[config.mk]
export PLATFORM = asap7
export DESIGN_NAME = cen_sequencer
export DESIGN_NICKNAME = d
export VERILOG_FILES = /design/src/rtl/cen_pkg.sv /design/src/rtl/cen_addr_cnt.sv /design/src/rtl/cen_sequencer.sv
export SDC_FILE = /design/constraint.sdc
export NUM_CORES = 1
export LEC_CHECK = 0
export ABC_AREA = 1
export ABC_CLOCK_PERIOD_IN_PS = 250
export BUFFER_PORTS_ARGS = -buffer_cell BUFx2_ASAP7_75t_R
export CORE_MARGIN = 2
export CORE_UTILIZATION = 35
export CORNER = BC
export CTS_CLUSTER_SIZE = 8
export DETAILED_ROUTE_END_ITERATION = 8
export GPL_TIMING_DRIVEN = 0
export HOLD_SLACK_MARGIN = 12.0
export PLACE_DENSITY_LB_ADDON = 0.25
export SYNTH_ARGS = -nofsm -noshare
export SYNTH_HDL_FRONTEND = slang
export SYNTH_SLANG_ARGS = --single-unit
[constraint.sdc]
# times in ps, capacitances in fF
create_clock -name clk -period 250 [get_ports clk]
set_clock_uncertainty 10 [all_clocks]
set_input_delay 37.5 -clock clk [delete_from_list [all_inputs] [get_ports clk]]
set_output_delay 37.5 -clock clk [all_outputs]
set_load 10 [all_outputs]
[src/rtl/cen_pkg.sv]
// Shared types and constants for the centering-datapath sequencer.
package cen_pkg;

    typedef enum logic [2:0] {
        IDLE      = 3'd0,
        CLEAR     = 3'd1,
        SUM       = 3'd2,
        SUM_DRAIN = 3'd3,
        DIV       = 3'd4,
        SUB       = 3'd5,
        SUB_DRAIN = 3'd6,
        DONE      = 3'd7
    } cen_state_t;

    // Sample-buffer read latency: data appears the cycle after rd_en.
    localparam int CEN_RD_LAT = 1;

endpackage

[src/rtl/cen_addr_cnt.sv]
// Loadable sample-buffer address counter with enable, sync clear and terminal-count flag.
module cen_addr_cnt #(
    parameter int N_SAMPLES = 1024,
    parameter int ADDR_W    = 10
) (
    input  logic              clk,
    input  logic              rst,
    input  logic              clr,
    input  logic              load,
    input  logic [ADDR_W-1:0] load_val,
    input  logic              en,
    output logic [ADDR_W-1:0] count,
    output logic              tc
);

    assign tc = (count == ADDR_W'(N_SAMPLES - 1));

    // Saturates at terminal count so no wrap is ever visible on the address bus.
    // NOTE: sequential state uses non-blocking (<=) so every flop samples pre-edge values.
    always_ff @(posedge clk) begin
        if (rst || clr) begin
            count <= '0;
        end else if (load) begin
            count <= load_val;
        end else if (en && !tc) begin
            count <= count + 1'b1;
        end
    end

endmodule

[src/rtl/cen_sequencer.sv]
// Two-pass centering sequencer: accumulate, wait for the mean divider, then stream
// mean-subtracted samples downstream under valid/ready, all via clock-enable strobes.
module cen_sequencer
    import cen_pkg::*;
#(
    parameter int N_SAMPLES = 1024,
    parameter int ADDR_W    = 10,
    parameter int DIV_LAT   = 4
) (
    input  logic              clk,
    input  logic              rst,
    input  logic              go,
    output logic              busy,
    output logic              done,
    output logic              rd_en,
    output logic [ADDR_W-1:0] rd_addr,
    output logic              clr_sum,
    output logic              en_sum,
    output logic              div_start,
    output logic              en_div,
    output logic              en_sub,
    output logic              out_valid,
    input  logic              out_ready,
    output logic [ADDR_W-1:0] out_addr
);

    localparam int DIV_W = $clog2(DIV_LAT) + 1;

    cen_state_t             state;
    cen_state_t             next_state;
    logic [DIV_W-1:0]       div_cnt;
    logic                   cnt_clr;
    logic                   cnt_tc;
    logic                   issue;
    logic                   last_div;
    logic [CEN_RD_LAT-1:0]  sum_pipe;

    // A new SUB read is allowed only when the output slot is empty or draining.
    assign issue    = !out_valid || out_ready;
    assign last_div = (div_cnt == DIV_W'(DIV_LAT - 1));
    assign cnt_clr  = !(state == SUM || state == SUB);

    cen_addr_cnt #(
        .N_SAMPLES (N_SAMPLES),
        .ADDR_W    (ADDR_W)
    ) u_addr_cnt (
        .clk      (clk),
        .rst      (rst),
        .clr      (cnt_clr),
        .load     (1'b0),
        .load_val ('0),
        .en       (rd_en),
        .count    (rd_addr),
        .tc       (cnt_tc)
    );

    always_ff @(posedge clk) begin
        if (rst) begin
            state <= IDLE;
        end else begin
            state <= next_state;
        end
    end

    always_comb begin
        // NOTE: default assignment first so no path through the case infers a latch.
        next_state = state;
        unique case (state)
            IDLE:      if (go) next_state = CLEAR;
            CLEAR:     next_state = SUM;
            SUM:       if (cnt_tc) next_state = SUM_DRAIN;
            SUM_DRAIN: next_state = DIV;
            DIV:       if (last_div) next_state = SUB;
            SUB:       if (issue && cnt_tc) next_state = SUB_DRAIN;
            SUB_DRAIN: if (out_valid && out_ready) next_state = DONE;
            DONE:      next_state = IDLE;
            default:   next_state = IDLE;
        endcase
    end

    always_comb begin
        busy      = (state != IDLE);
        done      = 1'b0;
        rd_en     = 1'b0;
        clr_sum   = 1'b0;
        div_start = 1'b0;
        en_div    = 1'b0;
        unique case (state)
            CLEAR: clr_sum = 1'b1;
            SUM:   rd_en   = 1'b1;
            DIV: begin
                div_start = (div_cnt == '0);
                en_div    = last_div;
            end
            SUB:   rd_en = issue;
            DONE:  done  = 1'b1;
            default: ;
        endcase
    end

    always_ff @(posedge clk) begin
        if (rst || state != DIV) begin
            div_cnt <= '0;
        end else begin
            div_cnt <= div_cnt + 1'b1;
        end
    end

    // Output register pipeline: strobes line up with the data returned by the buffer.
    assign en_sum = sum_pipe[CEN_RD_LAT-1];

    always_ff @(posedge clk) begin
        if (rst) begin
            sum_pipe  <= '0;
            out_valid <= 1'b0;
            en_sub    <= 1'b0;
            out_addr  <= '0;
        end else begin
            sum_pipe <= CEN_RD_LAT'({sum_pipe, (rd_en && state == SUM)});
            if (state == SUB && issue) begin
                out_valid <= 1'b1;
                en_sub    <= 1'b1;
                out_addr  <= rd_addr;
            end else if (out_ready || !(state == SUB || state == SUB_DRAIN)) begin
                out_valid <= 1'b0;
                en_sub    <= 1'b0;
                out_addr  <= '0;
            end
        end
    end

endmodule

[asap7_excerpts/config.mk]
# Some lines of asap7/config.mk
# The design's config.mk overrides what is set with ?=.
export DONT_USE_CELLS          = *x1p*_ASAP7* *xp*_ASAP7*
export DONT_USE_CELLS          += SDF* ICG*
export PLACE_DENSITY ?= 0.60
export MIN_ROUTING_LAYER       ?= M2
export MIN_CLK_ROUTING_LAYER   ?= M4
export MAX_ROUTING_LAYER       ?= M7
[asap7_excerpts/tech.lef]
# Some lines of asap7/lef/asap7_tech_1x_201209.lef
LAYER M2
  TYPE ROUTING ;
  DIRECTION HORIZONTAL ;
  WIDTH 0.018 ;
  PITCH 0.045 0.036 ;
END M2
LAYER M3
  TYPE ROUTING ;
  DIRECTION VERTICAL ;
  PITCH 0.036 ;
  WIDTH 0.018 ;
END M3
LAYER M4
  TYPE ROUTING ;
  DIRECTION HORIZONTAL ;
  PITCH 0.048 ;
  WIDTH 0.024 ;
END M4
LAYER M5
  TYPE ROUTING ;
  DIRECTION VERTICAL ;
  PITCH 0.048 ;
  WIDTH 0.024 ;
END M5
LAYER M6
  TYPE ROUTING ;
  DIRECTION HORIZONTAL ;
  PITCH 0.064 ;
  WIDTH 0.032 ;
END M6
LAYER M7
  TYPE ROUTING ;
  DIRECTION VERTICAL ;
  PITCH 0.064 ;
  WIDTH 0.032 ;
  TYPE ROUTING ;
  DIRECTION VERTICAL ;
END M7
# Some lines of asap7/lef/asap7sc7p5t_28_R_1x_220121a.lef
SITE asap7sc7p5t
  CLASS CORE ;
  SIZE 0.054 BY 0.270 ;
END asap7sc7p5t
[asap7_excerpts/setRC.tcl]
# Some lines of asap7/setRC.tcl
# kohm/um and fF/um, for estimates until the routed wires are extracted.
set_layer_rc -layer M2 -resistance 4.62311E-02 -capacitance 1.84542E-01
set_layer_rc -layer M3 -resistance 3.63251E-02 -capacitance 1.53955E-01
set_layer_rc -layer M4 -resistance 2.03083E-02 -capacitance 1.89434E-01
set_layer_rc -layer M5 -resistance 1.93005E-02 -capacitance 1.71593E-01
set_layer_rc -layer M6 -resistance 1.18619E-02 -capacitance 1.76146E-01
set_layer_rc -layer M7 -resistance 1.25311E-02 -capacitance 1.47030E-01
set_wire_rc -signal -resistance 3.23151E-02 -capacitance 1.73323E-01
set_wire_rc -clock -resistance 5.13971E-02 -capacitance 1.44549E-01
[asap7_excerpts/cells.lib]
/* Parts of the Liberty data used for synthesis and timing (excerpt, values as in the source).
   Cells: for some kinds of gate, the type with the most total area after synthesis (run 1). It also
   covers part of the worst setup path after layout (run 1). Delay tables are given for some arcs of
   that path. Further tables are examples, with their first few index points only. Units and nominal
   conditions, the same in each file, are given once. Other cells, attributes and tables are
   omitted. */
/* asap7/lib/NLDM/asap7sc7p5t_AO_RVT_FF_nldm_211120.lib.gz */
library (asap7sc7p5t_AO_RVT_FF_nldm_211120) {
  delay_model : table_lookup;
  capacitive_load_unit (1,ff);
  leakage_power_unit : "1pW";
  time_unit : "1ps";
  voltage_unit : "1V";
  input_threshold_pct_fall : 50;
  input_threshold_pct_rise : 50;
  nom_temperature : 0;
  nom_voltage : 0.77;
  output_threshold_pct_fall : 50;
  output_threshold_pct_rise : 50;
  slew_lower_threshold_pct_fall : 10;
  slew_lower_threshold_pct_rise : 10;
  slew_upper_threshold_pct_fall : 90;
  slew_upper_threshold_pct_rise : 90;
  operating_conditions (PVT_0P77V_0C) {
    process : 1;
    temperature : 0;
    voltage : 0.77;
  }
  cell (AOI21x1_ASAP7_75t_R) {
    area : 0.11664;
    leakage_power () {
      value : 80.7926;
    }
    pin (Y) {
      direction : output;
      function : "(!A1 * !B) + (!A2 * !B)";
    }
    pin (A1) {
      direction : input;
      capacitance : 1.23979;
      rise_capacitance : 1.22328;
      fall_capacitance : 1.23979;
    }
    pin (A2) {
      direction : input;
      capacitance : 1.08977;
      rise_capacitance : 1.08884;
      fall_capacitance : 1.08977;
    }
    pin (B) {
      direction : input;
      capacitance : 1.24162;
      rise_capacitance : 1.24162;
      fall_capacitance : 1.23913;
    }
  }
}
/* asap7/lib/NLDM/asap7sc7p5t_INVBUF_RVT_FF_nldm_220122.lib.gz */
library (asap7sc7p5t_INVBUF_RVT_FF_nldm_211120) {
  lu_table_template (delay_template_7x7_x1) {
    variable_1 : input_net_transition;
    variable_2 : total_output_net_capacitance;
  }
  cell (INVx1_ASAP7_75t_R) {
    area : 0.04374;
    leakage_power () {
      value : 32.6162;
    }
    pin (Y) {
      direction : output;
      function : "!A";
      timing () {
        related_pin : "A";
        timing_sense : negative_unate;
        timing_type : combinational;
        cell_fall (delay_template_7x7_x1) {
          index_1 ("5, 10, 20, 40, 80, 160, 320");
          index_2 ("0.72, 1.44, 2.88, 5.76, 11.52, 23.04, 46.08");
          values ( \
            "4.69356, 6.37879, 9.72935, 16.3992, 29.7051, 56.2699, 109.458", \
            "5.91043, 7.93671, 11.3697, 17.9746, 31.2557, 57.8164, 110.967", \
            "7.4414, 10.1602, 14.3589, 21.2492, 34.4354, 61.0358, 114.182", \
            "9.35102, 13.0167, 18.6943, 27.2499, 40.9069, 67.4718, 120.526", \
            "11.6061, 16.525, 24.021, 35.6269, 53.035, 80.1167, 133.667", \
            "14.0438, 20.6049, 30.6629, 45.8437, 69.4384, 104.651, 159.314", \
            "15.9662, 24.7547, 38.2493, 58.9832, 90.5531, 137.12, 207.424" \
          );
        }
      }
    }
    pin (A) {
      direction : input;
      capacitance : 0.683716;
      rise_capacitance : 0.683678;
      fall_capacitance : 0.683716;
    }
  }
}
/* asap7/lib/NLDM/asap7sc7p5t_SIMPLE_RVT_FF_nldm_211120.lib.gz */
library (asap7sc7p5t_SIMPLE_RVT_FF_nldm_250407) {
  lu_table_template (delay_template_7x7) {
    variable_1 : input_net_transition;
    variable_2 : total_output_net_capacitance;
  }
  cell (NAND2x1_ASAP7_75t_R) {
    area : 0.08748;
    cell_leakage_power : 73.0228;
    leakage_power () {
      value : 73.0228;
    }
    pin (Y) {
      direction : output;
      function : "(!A) + (!B)";
    }
    pin (A) {
      direction : input;
      capacitance : 1.07898;
      rise_capacitance : 1.07898;
      fall_capacitance : 1.04531;
    }
    pin (B) {
      direction : input;
      capacitance : 1.08055;
      rise_capacitance : 1.07894;
      fall_capacitance : 1.08055;
    }
  }
  cell (NAND2x2_ASAP7_75t_R) {
    area : 0.1458;
    pin (Y) {
      direction : output;
      function : "(!A) + (!B)";
      timing () {
        related_pin : "B";
        timing_sense : negative_unate;
        timing_type : combinational;
        cell_rise (delay_template_7x7) {
          index_1 ("5, 10, 20, 40, 80, 160, 320");
          index_2 ("1.44, 2.88, 5.76, 11.52, 23.04, 46.08, 92.16");
          values ( \
            "6.34255, 8.44249, 12.4331, 20.1678, 35.4578, 65.9191, 126.773", \
            "7.92297, 10.0419, 14.0515, 21.8378, 37.182, 67.673, 128.519", \
            "10.1703, 12.9648, 17.418, 25.23, 40.6147, 71.1516, 132.055", \
            "13.4707, 17.103, 22.9483, 32.1045, 47.5638, 78.1597, 139.102", \
            "18.4065, 23.1983, 30.8732, 42.9056, 61.3501, 92.3147, 153.208", \
            "26.0384, 32.2279, 42.4121, 58.3301, 82.613, 119.963, 181.664", \
            "38.362, 46.5426, 59.8287, 80.7345, 113.105, 162.384, 237.035" \
          );
        }
      }
    }
    pin (A) {
      direction : input;
      capacitance : 2.09909;
      rise_capacitance : 2.09909;
      fall_capacitance : 2.03619;
    }
    pin (B) {
      direction : input;
      capacitance : 2.22176;
      rise_capacitance : 2.21795;
      fall_capacitance : 2.22176;
    }
  }
  cell (NOR2x1_ASAP7_75t_R) {
    area : 0.08748;
    cell_leakage_power : 45.8729;
    leakage_power () {
      value : 45.8729;
    }
    pin (Y) {
      direction : output;
      function : "(!A * !B)";
    }
    pin (A) {
      direction : input;
      capacitance : 1.08944;
      rise_capacitance : 1.05275;
      fall_capacitance : 1.08944;
    }
    pin (B) {
      direction : input;
      capacitance : 1.10419;
      rise_capacitance : 1.10419;
      fall_capacitance : 1.10223;
    }
  }
}
/* asap7/lib/NLDM/asap7sc7p5t_SEQ_RVT_FF_nldm_220123.lib */
library (asap7sc7p5t_SEQ_RVT_FF_nldm_220123) {
  lu_table_template (delay_template_7x7) {
    variable_1 : input_net_transition;
    variable_2 : total_output_net_capacitance;
  }
  power_lut_template (passive_power_template_7x1) {
    variable_1 : input_transition_time;
  }
  cell (DFFHQNx1_ASAP7_75t_R) {
    area : 0.2916;
    leakage_power () {
      value : 150.698;
    }
    pin (QN) {
      direction : output;
      function : "IQN";
    }
    pin (CLK) {
      direction : input;
      capacitance : 0.52201;
      rise_capacitance : 0.517449;
      fall_capacitance : 0.52201;
      internal_power () {
        when : "(!D * !QN)";
        fall_power (passive_power_template_7x1) {
          index_1 ("5, 10");
          values ( \
            "0.729938, 0.724046" \
          );
        }
      }
    }
    pin (D) {
      direction : input;
      capacitance : 0.62135;
      rise_capacitance : 0.62135;
      fall_capacitance : 0.619256;
    }
    ff (IQN,IQNN) {
      clocked_on : "CLK";
      next_state : "!D";
    }
  }
  cell (DFFHQNx2_ASAP7_75t_R) {
    area : 0.30618;
    pin (QN) {
      direction : output;
      function : "IQN";
      timing () {
        related_pin : "CLK";
        timing_sense : non_unate;
        timing_type : rising_edge;
        cell_rise (delay_template_7x7) {
          index_1 ("5, 10, 20, 40, 80, 160, 320");
          index_2 ("1.44, 2.88, 5.76, 11.52, 23.04, 46.08, 92.16");
          values ( \
            "39.372, 43.2268, 49.3688, 59.2733, 76.0052, 106.951, 167.63", \
            "40.9389, 44.7913, 50.9558, 60.8703, 77.5924, 108.555, 169.221", \
            "43.5267, 47.3786, 53.5183, 63.422, 80.1542, 111.113, 171.782", \
            "47.2823, 51.1412, 57.2802, 67.1841, 83.9162, 114.87, 175.538", \
            "52.1248, 55.9769, 62.1195, 72.0223, 88.7403, 119.711, 180.383", \
            "58.4588, 62.3299, 68.4572, 78.3637, 95.096, 126.066, 186.81", \
            "66.1063, 69.956, 76.0898, 85.9963, 102.737, 133.757, 194.393" \
          );
        }
      }
    }
    pin (CLK) {
      direction : input;
      capacitance : 0.521959;
      rise_capacitance : 0.517415;
      fall_capacitance : 0.521959;
    }
    pin (D) {
      direction : input;
      capacitance : 0.621553;
      rise_capacitance : 0.621553;
      fall_capacitance : 0.619432;
    }
    ff (IQN,IQNN) {
      clocked_on : "CLK";
      next_state : "!D";
    }
  }
}
* Use of the excerpt's cells after synthesis (run 1) *
cells by type
  cell              count  area of all instances (sq um)
  DFFHQNx1          28     8.165
  NAND2x1           47     4.112
  AOI21x1           24     2.799
  INVx1             39     1.706
  NOR2x1            16     1.400
  NAND2x2           2      0.292
  other types (17)  49     5.745
  all cells         205    24.217

* Worst setup path after layout (run 1), arc by arc *
Extracted parasitics: loads include the wires, and delays are computed at the effective capacitance, not at the whole load.

launch
  path type = reg-to-output
  launch clock arrival = 38.1 ps

arc by arc
  cell      timing arc  transitions   wire delay to the input (ps)  input transition (ps)  load capacitance (fF)  cell delay (ps)
  DFFHQNx2  CLK -> QN   rise -> rise  0.0                           35.1                   5.18                   55.0
  INVx4     A -> Y      rise -> fall  0.3                           28.0                   4.53                   9.5
  NAND2x2   B -> Y      fall -> rise  0.3                           12.7                   4.67                   13.2
  NOR2x2    B -> Y      rise -> fall  0.3                           23.1                   4.49                   14.3
  NAND2x2   B -> Y      fall -> rise  0.5                           23.3                   5.16                   17.1
  AND2x4    A -> Y      rise -> rise  0.2                           22.4                   3.01                   17.2
  INVx1     A -> Y      rise -> fall  0.1                           8.8                    0.72                   5.6
  BUFx3     A -> Y      fall -> fall  0.1                           6.2                    10.38                  19.9

end of the path
  arrival time = 193.0 ps
  data required time = 202.5 ps
  slack = 9.5 ps

==> impl_metrics.json, run 1 <==
{
  "detail_route.first_pass.iterations": 2,
  "drv.max_cap_violation_count": 0,
  "r2r_setup_slack_ps": 48,
  "cts_tree": "built",
  "synth_area_leaders": "DFFHQNx1, NAND2x1, AOI21x1, INVx1, NOR2x1",
  "drt-wirelength-per-cell_microns": 1.33,
  "place_congestion": 0.521,
  "grt_pass1_vias": 1518,
  "antenna_left": 0,
  "clkTransAtPathRegs_ps": 35,
  "postSynthRegisterBits": 28,
  "via_count": 1532,
  "final_net_count": 250,
  "timing.setup.tns_ps": 0,
  "xor_xnor_share_of_the_synthesized_area_pct": 4.64,
  "clock_tree.htree_level_count": 1,
  "ctsLongestPathBuffers": 2,
  "final.setup.worst_slack_ps": 9.52,
  "clk_latency_ps": 39,
  "grt_start_max_net_pins": 17,
  "cts_inserted_buffers": 3,
  "power_frac_clock_pct": 16.3,
  "syn-num-nets": 209,
  "final_hold_violating_endpoints": 0,
  "ioPinCount": 33,
  "synthesis.area_sq_um": 24.2,
  "synth_comb_area_leader": "simple AND/OR/NAND/NOR gates",
  "yosys_warnings": 1,
  "post-synth-top-area-fraction_pct": 33.7,
  "internal_power_uw": 261,
  "sequentialPowerShare_pct": 42.9,
  "placement.io_buffers": 31,
  "start_util_pct": 36.2,
  "power_frac_comb_pct": 40.8,
  "drc": 0,
  "vias_per_cell": 5.02,
  "die_area_sq_um": 152,
  "net_sw_share_pct": 41.4,
  "status": "complete, no violations",
  "netlist_instances": 205,
  "finalWirelength_microns": 405,
  "cts.root.buffer_cell": "BUFx2",
  "count_of_antenna_diodes_in_the_layout": 0,
  "die_span_in_y_microns": 12.3,
  "ys_seq_area_share_pct": 33.7,
  "wire_length_of_the_first_global_routing_pass_microns": 693,
  "powerDensity_nw_per_um2": 15400,
  "synth-compound-area-share_pct": 15.3,
  "critical_path.max_fanout": 4,
  "critical_path_class": "flop to output port",
  "cp.required_ps": 203,
  "worst_slew_pin_tran_ps": 46.9,
  "worstPathArrival_ps": 193,
  "rows": 30,
  "simple_gate_fraction_of_synth_area_pct": 34.3,
  "global_route.usage.total_pct": 3.43,
  "critical_path.endpoint_type": "output port",
  "yosys.area_share.adder_pct": 0,
  "globalRoute.totalOverflow": 0,
  "power.static_leakage_uw": 0.0183,
  "slew_viols_final": 0,
  "synthToLayoutAreaGrowth_pct": 19.6,
  "grt_setup_unrepaired": "false",
  "post_synth_num_cell_types": 23,
  "place_hpwl_microns": 338,
  "floorplan.core_area_sq_um": 66.9,
  "slew-limit-headroom_pct": 85.3,
  "layout_cell_share_with_drive_strength_beyond_1_pct": 30.2,
  "fin_crit_ps": 240,
  "netSwitchingPower_uw": 184,
  "endpoints_failing_setup": 0,
  "final.period_utilization_pct": 96.2,
  "drt_iter0_markers": 13,
  "numClockSinks": 28,
  "worst_setup_path_start_kind": "flop",
  "fp.dieW_microns": 12.3,
  "hold_path_class": "input pin to flop",
  "avg_cell_area_syn_sq_um": 0.118,
  "dpl_worst_slack_ps": 41.7,
  "yosys.area.top_type": "DFFHQNx1",
  "max_clock_freq_mhz": 4160,
  "peakVddDrop_mv": 2.93
}
registers in the layout, indices dropped and copies added (netlist names):
name,count
out_valid,1
en_sum,1
out_addr,10
u_addr_cnt.count,10
state,3
div_cnt,3
placed cells by master (no fill, tap or decap), drive strengths merged:
master | Yosys | layout
BUF | 6 | 45
DFFHQN | 28 | 28
AND3 | 9 | 9
AOI21 | 24 | 24
OA21 | 2 | 2
AND2 | 7 | 7
AOI211 | 1 | 1
XOR2 | 6 | 6
NAND2 | 49 | 49
AND4 | 1 | 1
INV | 44 | 45
OAI21 | 3 | 3
AO21 | 2 | 2
NAND3 | 4 | 4
XNOR2 | 1 | 1
NOR2 | 18 | 18
cell families (layout without fill, tap and decap cells):
| kind of cell | Yosys count | count (layout) |
|---|---|---|
| XOR/XNOR | 7 | 7 |
| AND/OR/NAND/NOR | 88 | 88 |
| flip-flops | 28 | 28 |
| AO/OA/AOI/OAI | 32 | 32 |
| buffers and inverters | 50 | 90 |
cell usage after synthesis:
| library cell | number |
|---|---|
| OAI21x1 | 3 |
| AOI211x1 | 1 |
| AO21x1 | 2 |
| INVx4 | 1 |
| INVx1 | 39 |
| NAND2x2 | 2 |
| DFFHQNx1 | 28 |
| BUFx12f | 2 |
| AOI21x1 | 24 |
| AND4x2 | 1 |
| NOR2x2 | 2 |
| AND3x1 | 9 |
| AND2x4 | 1 |
| BUFx6f | 1 |
| NAND3x1 | 4 |
| NAND2x1 | 47 |
| OA21x2 | 2 |
| AND2x2 | 6 |
| BUFx2 | 3 |
| INVx2 | 4 |
| XOR2x2 | 6 |
| XNOR2x2 | 1 |
| NOR2x1 | 16 |
power groups by stage:
| stage | registers [uW] | logic (uW) | clock network [uW] |
|---|---|---|---|
| 4_1_cts | 192 | 175 | 75.7 |
| 3_3_place_gp | 198 | 174 | 0 |
| 2_1_floorplan | 197 | 152 | 0 |
| 6_report | 191 | 182 | 72.4 |
| 5_1_grt | 192 | 189 | 80.7 |
| 3_5_place_dp | 198 | 174 | 0 |
path summary, 6_finish.rpt:
path,startpoint,to,depth (start not counted)
setup / recovery,state[0],rd_en,7
hold / removal,rst,state[0],4
setup reg to reg,state[0],u_addr_cnt.count[0],9
hold reg to reg,u_addr_cnt.count[9],u_addr_cnt.count[9],1
area by class of cell:
| cell class | count | area (sq um) |
|---|---|---|
| Sequential cell | 28 | 8.19 |
| Multi-Input combinational cell | 127 | 13.1 |
| Tap cell | 60 | 1.75 |
| Clock buffer | 3 | 0.219 |
| Timing Repair Buffer | 36 | 2.67 |
| Fill cell | 392 | 38.0 |
| Clock inverter | 1 | 0.0729 |
| Buffer | 6 | 0.889 |
| Inverter | 44 | 2.03 |
worst max-delay path, cell delays in order, from the launching register on:
cell and delay (ps):
DFFHQNx2 55, INVx4 10, NAND2x2 13, NOR2x2 14
NAND2x2 17, AND2x4 17, INVx1 6, BUFx3 20
through the flow:
stage	hold WS [ps]	util [%]	instances	instance area [sq um]	power (uW)
2_1_floorplan	28.9	-	205	24.2	349
3_3_place_gp	30.1	42.2	296	28.2	372
3_5_place_dp	31.1	42.2	296	28.2	372
4_1_cts	21.2	43.0	303	28.8	444
5_1_grt	21.2	43.3	305	29.0	462
6_report	22.3	43.3	305	29.0	445
metal layers:
| metal | share of wire (%) | track usage (%) | up-vias | wire, microns |
|---|---|---|---|---|
| M1 | - | - | 692 | - |
| M2 | 43 | 7.69 | 764 | 175 |
| M3 | 45 | 6.70 | 52 | 184 |
| M4 | 6.2 | 0.894 | 24 | 25 |
| M5 | 4.9 | 1.38 | 0 | 20 |
| M6 | 0 | 0 | 0 | 0 |
| M7 | 0 | 0 | - | 0 |
timing repair:
action	4_1_cts	5_1_grt
endpoints found under the hold margin	3	0
endpoints found under the setup margin	1	1
setup buffers	0	2
hold buffers	3	0
resized for setup	2	1
(Power assumes the default switching activity.)
==> inputs of run 2 (changes only) <==
--- a/config.mk
+++ b/config.mk
@@ -6,7 +6,7 @@
 export NUM_CORES = 1
 export LEC_CHECK = 0
 export ABC_AREA = 1
-export ABC_CLOCK_PERIOD_IN_PS = 250
+export ABC_CLOCK_PERIOD_IN_PS = 230
 export BUFFER_PORTS_ARGS = -buffer_cell BUFx2_ASAP7_75t_R
 export CORE_MARGIN = 2
 export CORE_UTILIZATION = 35
==> constraint.sdc (replaced) <==
# times in ps, capacitances in fF
create_clock -name clk -period 230 [get_ports clk]
set_clock_uncertainty 10 [all_clocks]
set_input_delay 34.5 -clock clk [delete_from_list [all_inputs] [get_ports clk]]
set_output_delay 34.5 -clock clk [all_outputs]
set_load 10 [all_outputs]
==> run 2 against run 1 <==
First-iteration DRC count is 23% lower. Non-clock buffer count increased by 7. Largest power group is now combinational logic. Largest cell class unchanged. Critical path type unchanged. Cell count is 2.3% higher. Power up 14%. Setup slack got worse by 3.0 ps.
==> impl_metrics.json, run 2 (synthesis results as in run 1) <==
{
  "fp.dieW_microns": 12.3,
  "worstPathArrival_ps": 179,
  "finalPower_uw": 507,
  "cp.buffers_inverters": 2,
  "critical_path.max_fanout": 3,
  "die_area_sq_um": 152,
  "fin_crit_ps": 223,
  "reg.largest.list": "out_addr x10, u_addr_cnt.count x10",
  "place_hpwl_microns": 338,
  "critical_path_class": "flop to output port",
  "final_cell_mix": "NAND2x1, INVx1, BUFx2",
  "power.static_leakage_uw": 0.0196,
  "grt_setup_unrepaired": "true",
  "cp.required_ps": 186,
  "cts_tree": "built",
  "final_hold_violating_endpoints": 0,
  "detail_route.wirelength.m2_microns": 181,
  "worst_setup_path_start_kind": "flop",
  "count_of_antenna_diodes_in_the_layout": 0,
  "status": "complete, no violations",
  "fillcell_total": 387,
  "wire_length_of_the_first_global_routing_pass_microns": 696,
  "start_util_pct": 36.2,
  "endpoints_failing_setup": 0,
  "drv.max_cap_violation_count": 0,
  "detailroute.wirelength.m4_microns": 23,
  "detail_route.first_pass.iterations": 2,
  "ctsLongestPathBuffers": 2,
  "final_common_cell": "NAND2x1",
  "clkTransAtPathRegs_ps": 36,
  "placement.io_buffers": 31,
  "cts_inserted_buffers": 3,
  "peakVddDrop_mv": 3.30,
  "synthToLayoutAreaGrowth_pct": 23.1,
  "cts.root.buffer_cell": "BUFx2",
  "timing.critical_path.max_delay_family": "flip-flops",
  "cp_slowest_cell": "DFFHQNx2",
  "die_span_in_y_microns": 12.3,
  "rows": 30,
  "m3_wirelength_microns": 192,
  "critPathMaxStageDelay_ps": 57,
  "grt_start_max_net_pins": 17,
  "powerDensity_nw_per_um2": 17000,
  "ioPinCount": 33,
  "max_clock_freq_mhz": 4480,
  "slew_viols_final": 0,
  "global_route.usage.total_pct": 3.45,
  "hold_path_class": "input pin to flop",
  "final_net_count": 257,
  "clk_latency_ps": 39,
  "grt_pass1_vias": 1537,
  "vias_per_cell": 5.02,
  "finalWirelength_microns": 417,
  "worst_slew_pin_tran_ps": 46.8,
  "drt-wirelength-per-cell_microns": 1.34,
  "antenna_left": 0,
  "critical_path.endpoint_type": "output port",
  "clock_tree.htree_level_count": 1,
  "place_congestion": 0.521,
  "slew-limit-headroom_pct": 85.4,
  "via_count": 1565,
  "layout_cell_share_with_drive_strength_beyond_1_pct": 33.7,
  "drc": 0,
  "timing.critical_path.cells": "BUFx6f -> NAND2x1 -> NOR2x1 -> AND3x1 -> BUFx3",
  "floorplan.core_area_sq_um": 66.9,
  "timing.hold.ws_ps": 17.4,
  "numClockSinks": 28,
  "drt_iter0_markers": 10,
  "globalRoute.totalOverflow": 0,
  "final.period_utilization_pct": 97.2
}
## run 2: changes by cell type in the layout (fill, tap and decap cells not counted)
cell,before,now
BUFx6f,1,3
BUFx2,39,36
DFFHQNx2,2,3
BUFx4f,0,1
DFFHQNx1,26,25
BUFx3,3,10
INVx1,39,36
INVx2,4,7
## run 2: final cells by class
cell class / instances / area [sq um] / area share (%)
plain buffers: 6 / 0.889 / 2.98
clock buffers: 3 / 0.219 / 0.733
clock inverters: 1 / 0.0729 / 0.244
inverters: 44 / 2.07 / 6.94
multi-input cells: 127 / 13.1 / 44.1
flip-flops and latches: 28 / 8.21 / 27.5
well taps: 60 / 1.75 / 5.87
repair buffers: 43 / 3.47 / 11.6
## run 2: final timing paths
| check | start | endpoint | cells past startpoint | slack (ps) |
|---|---|---|---|---|
| worst max-delay path | state[1] | div_start | 5 | 7 |
| worst min-delay path | rst | state[2] | 4 | 17 |
| worst max register to register | state[1] | out_addr[2] | 9 | 16 |
| worst min register to register | u_addr_cnt.count[9] | u_addr_cnt.count[9] | 1 | 32 |
## run 2: power breakdown
| group | total [uW] | internal (uW) | switching, uW |
|---|---|---|---|
| logic | 221 | 82.2 | 139 |
| clock network | 79.5 | 20.8 | 58.8 |
| registers | 207 | 197 | 9.56 |
## run 2: worst register-to-register path, stage delays in order (launching register included)
cell and delay (ps):
DFFHQNx2 57, BUFx6f 19, BUFx3 13, NOR2x1 13, INVx1 9, NAND2x1 13, AND4x2 31, BUFx6f 19
NAND2x1 11, AOI21x1 9
## run 2: through the flow
stage | utilization (%) | instances | setup WS (ps) | setup TNS, ps | area (sq um)
global placement | 42.2 | 296 | 21.7 | 0 | 28.2
CTS | 43.3 | 305 | -0.562 | -0.562 | 29.0
detailed placement | 42.2 | 296 | 21.7 | 0 | 28.2
global route | 44.6 | 312 | -1.82 | -1.82 | 29.8
finish | 44.6 | 312 | 6.54 | 0 | 29.8
floorplan | - | 205 | 29.7 | 0 | 24.2
## run 2: repair_timing
action                                  4_1_cts  5_1_grt
endpoints found under the setup margin        3        5
hold buffers                                  2        0
endpoints found under the hold margin         4        0
setup buffers                                 3        7
resized for setup                             5        8
pin swaps                                     1        2
## run 2: layer usage
| metal | vias up | part of all wire [%] | GRT usage [%] |
|---|---|---|---|
| M1 | 706 | - | - |
| M2 | 794 | 43 | 7.69 |
| M3 | 41 | 46 | 6.80 |
| M4 | 24 | 5.5 | 0.894 |
| M5 | 0 | 4.8 | 1.38 |
| M6 | 0 | 0 | 0 |
| M7 | - | 0 | 0 |
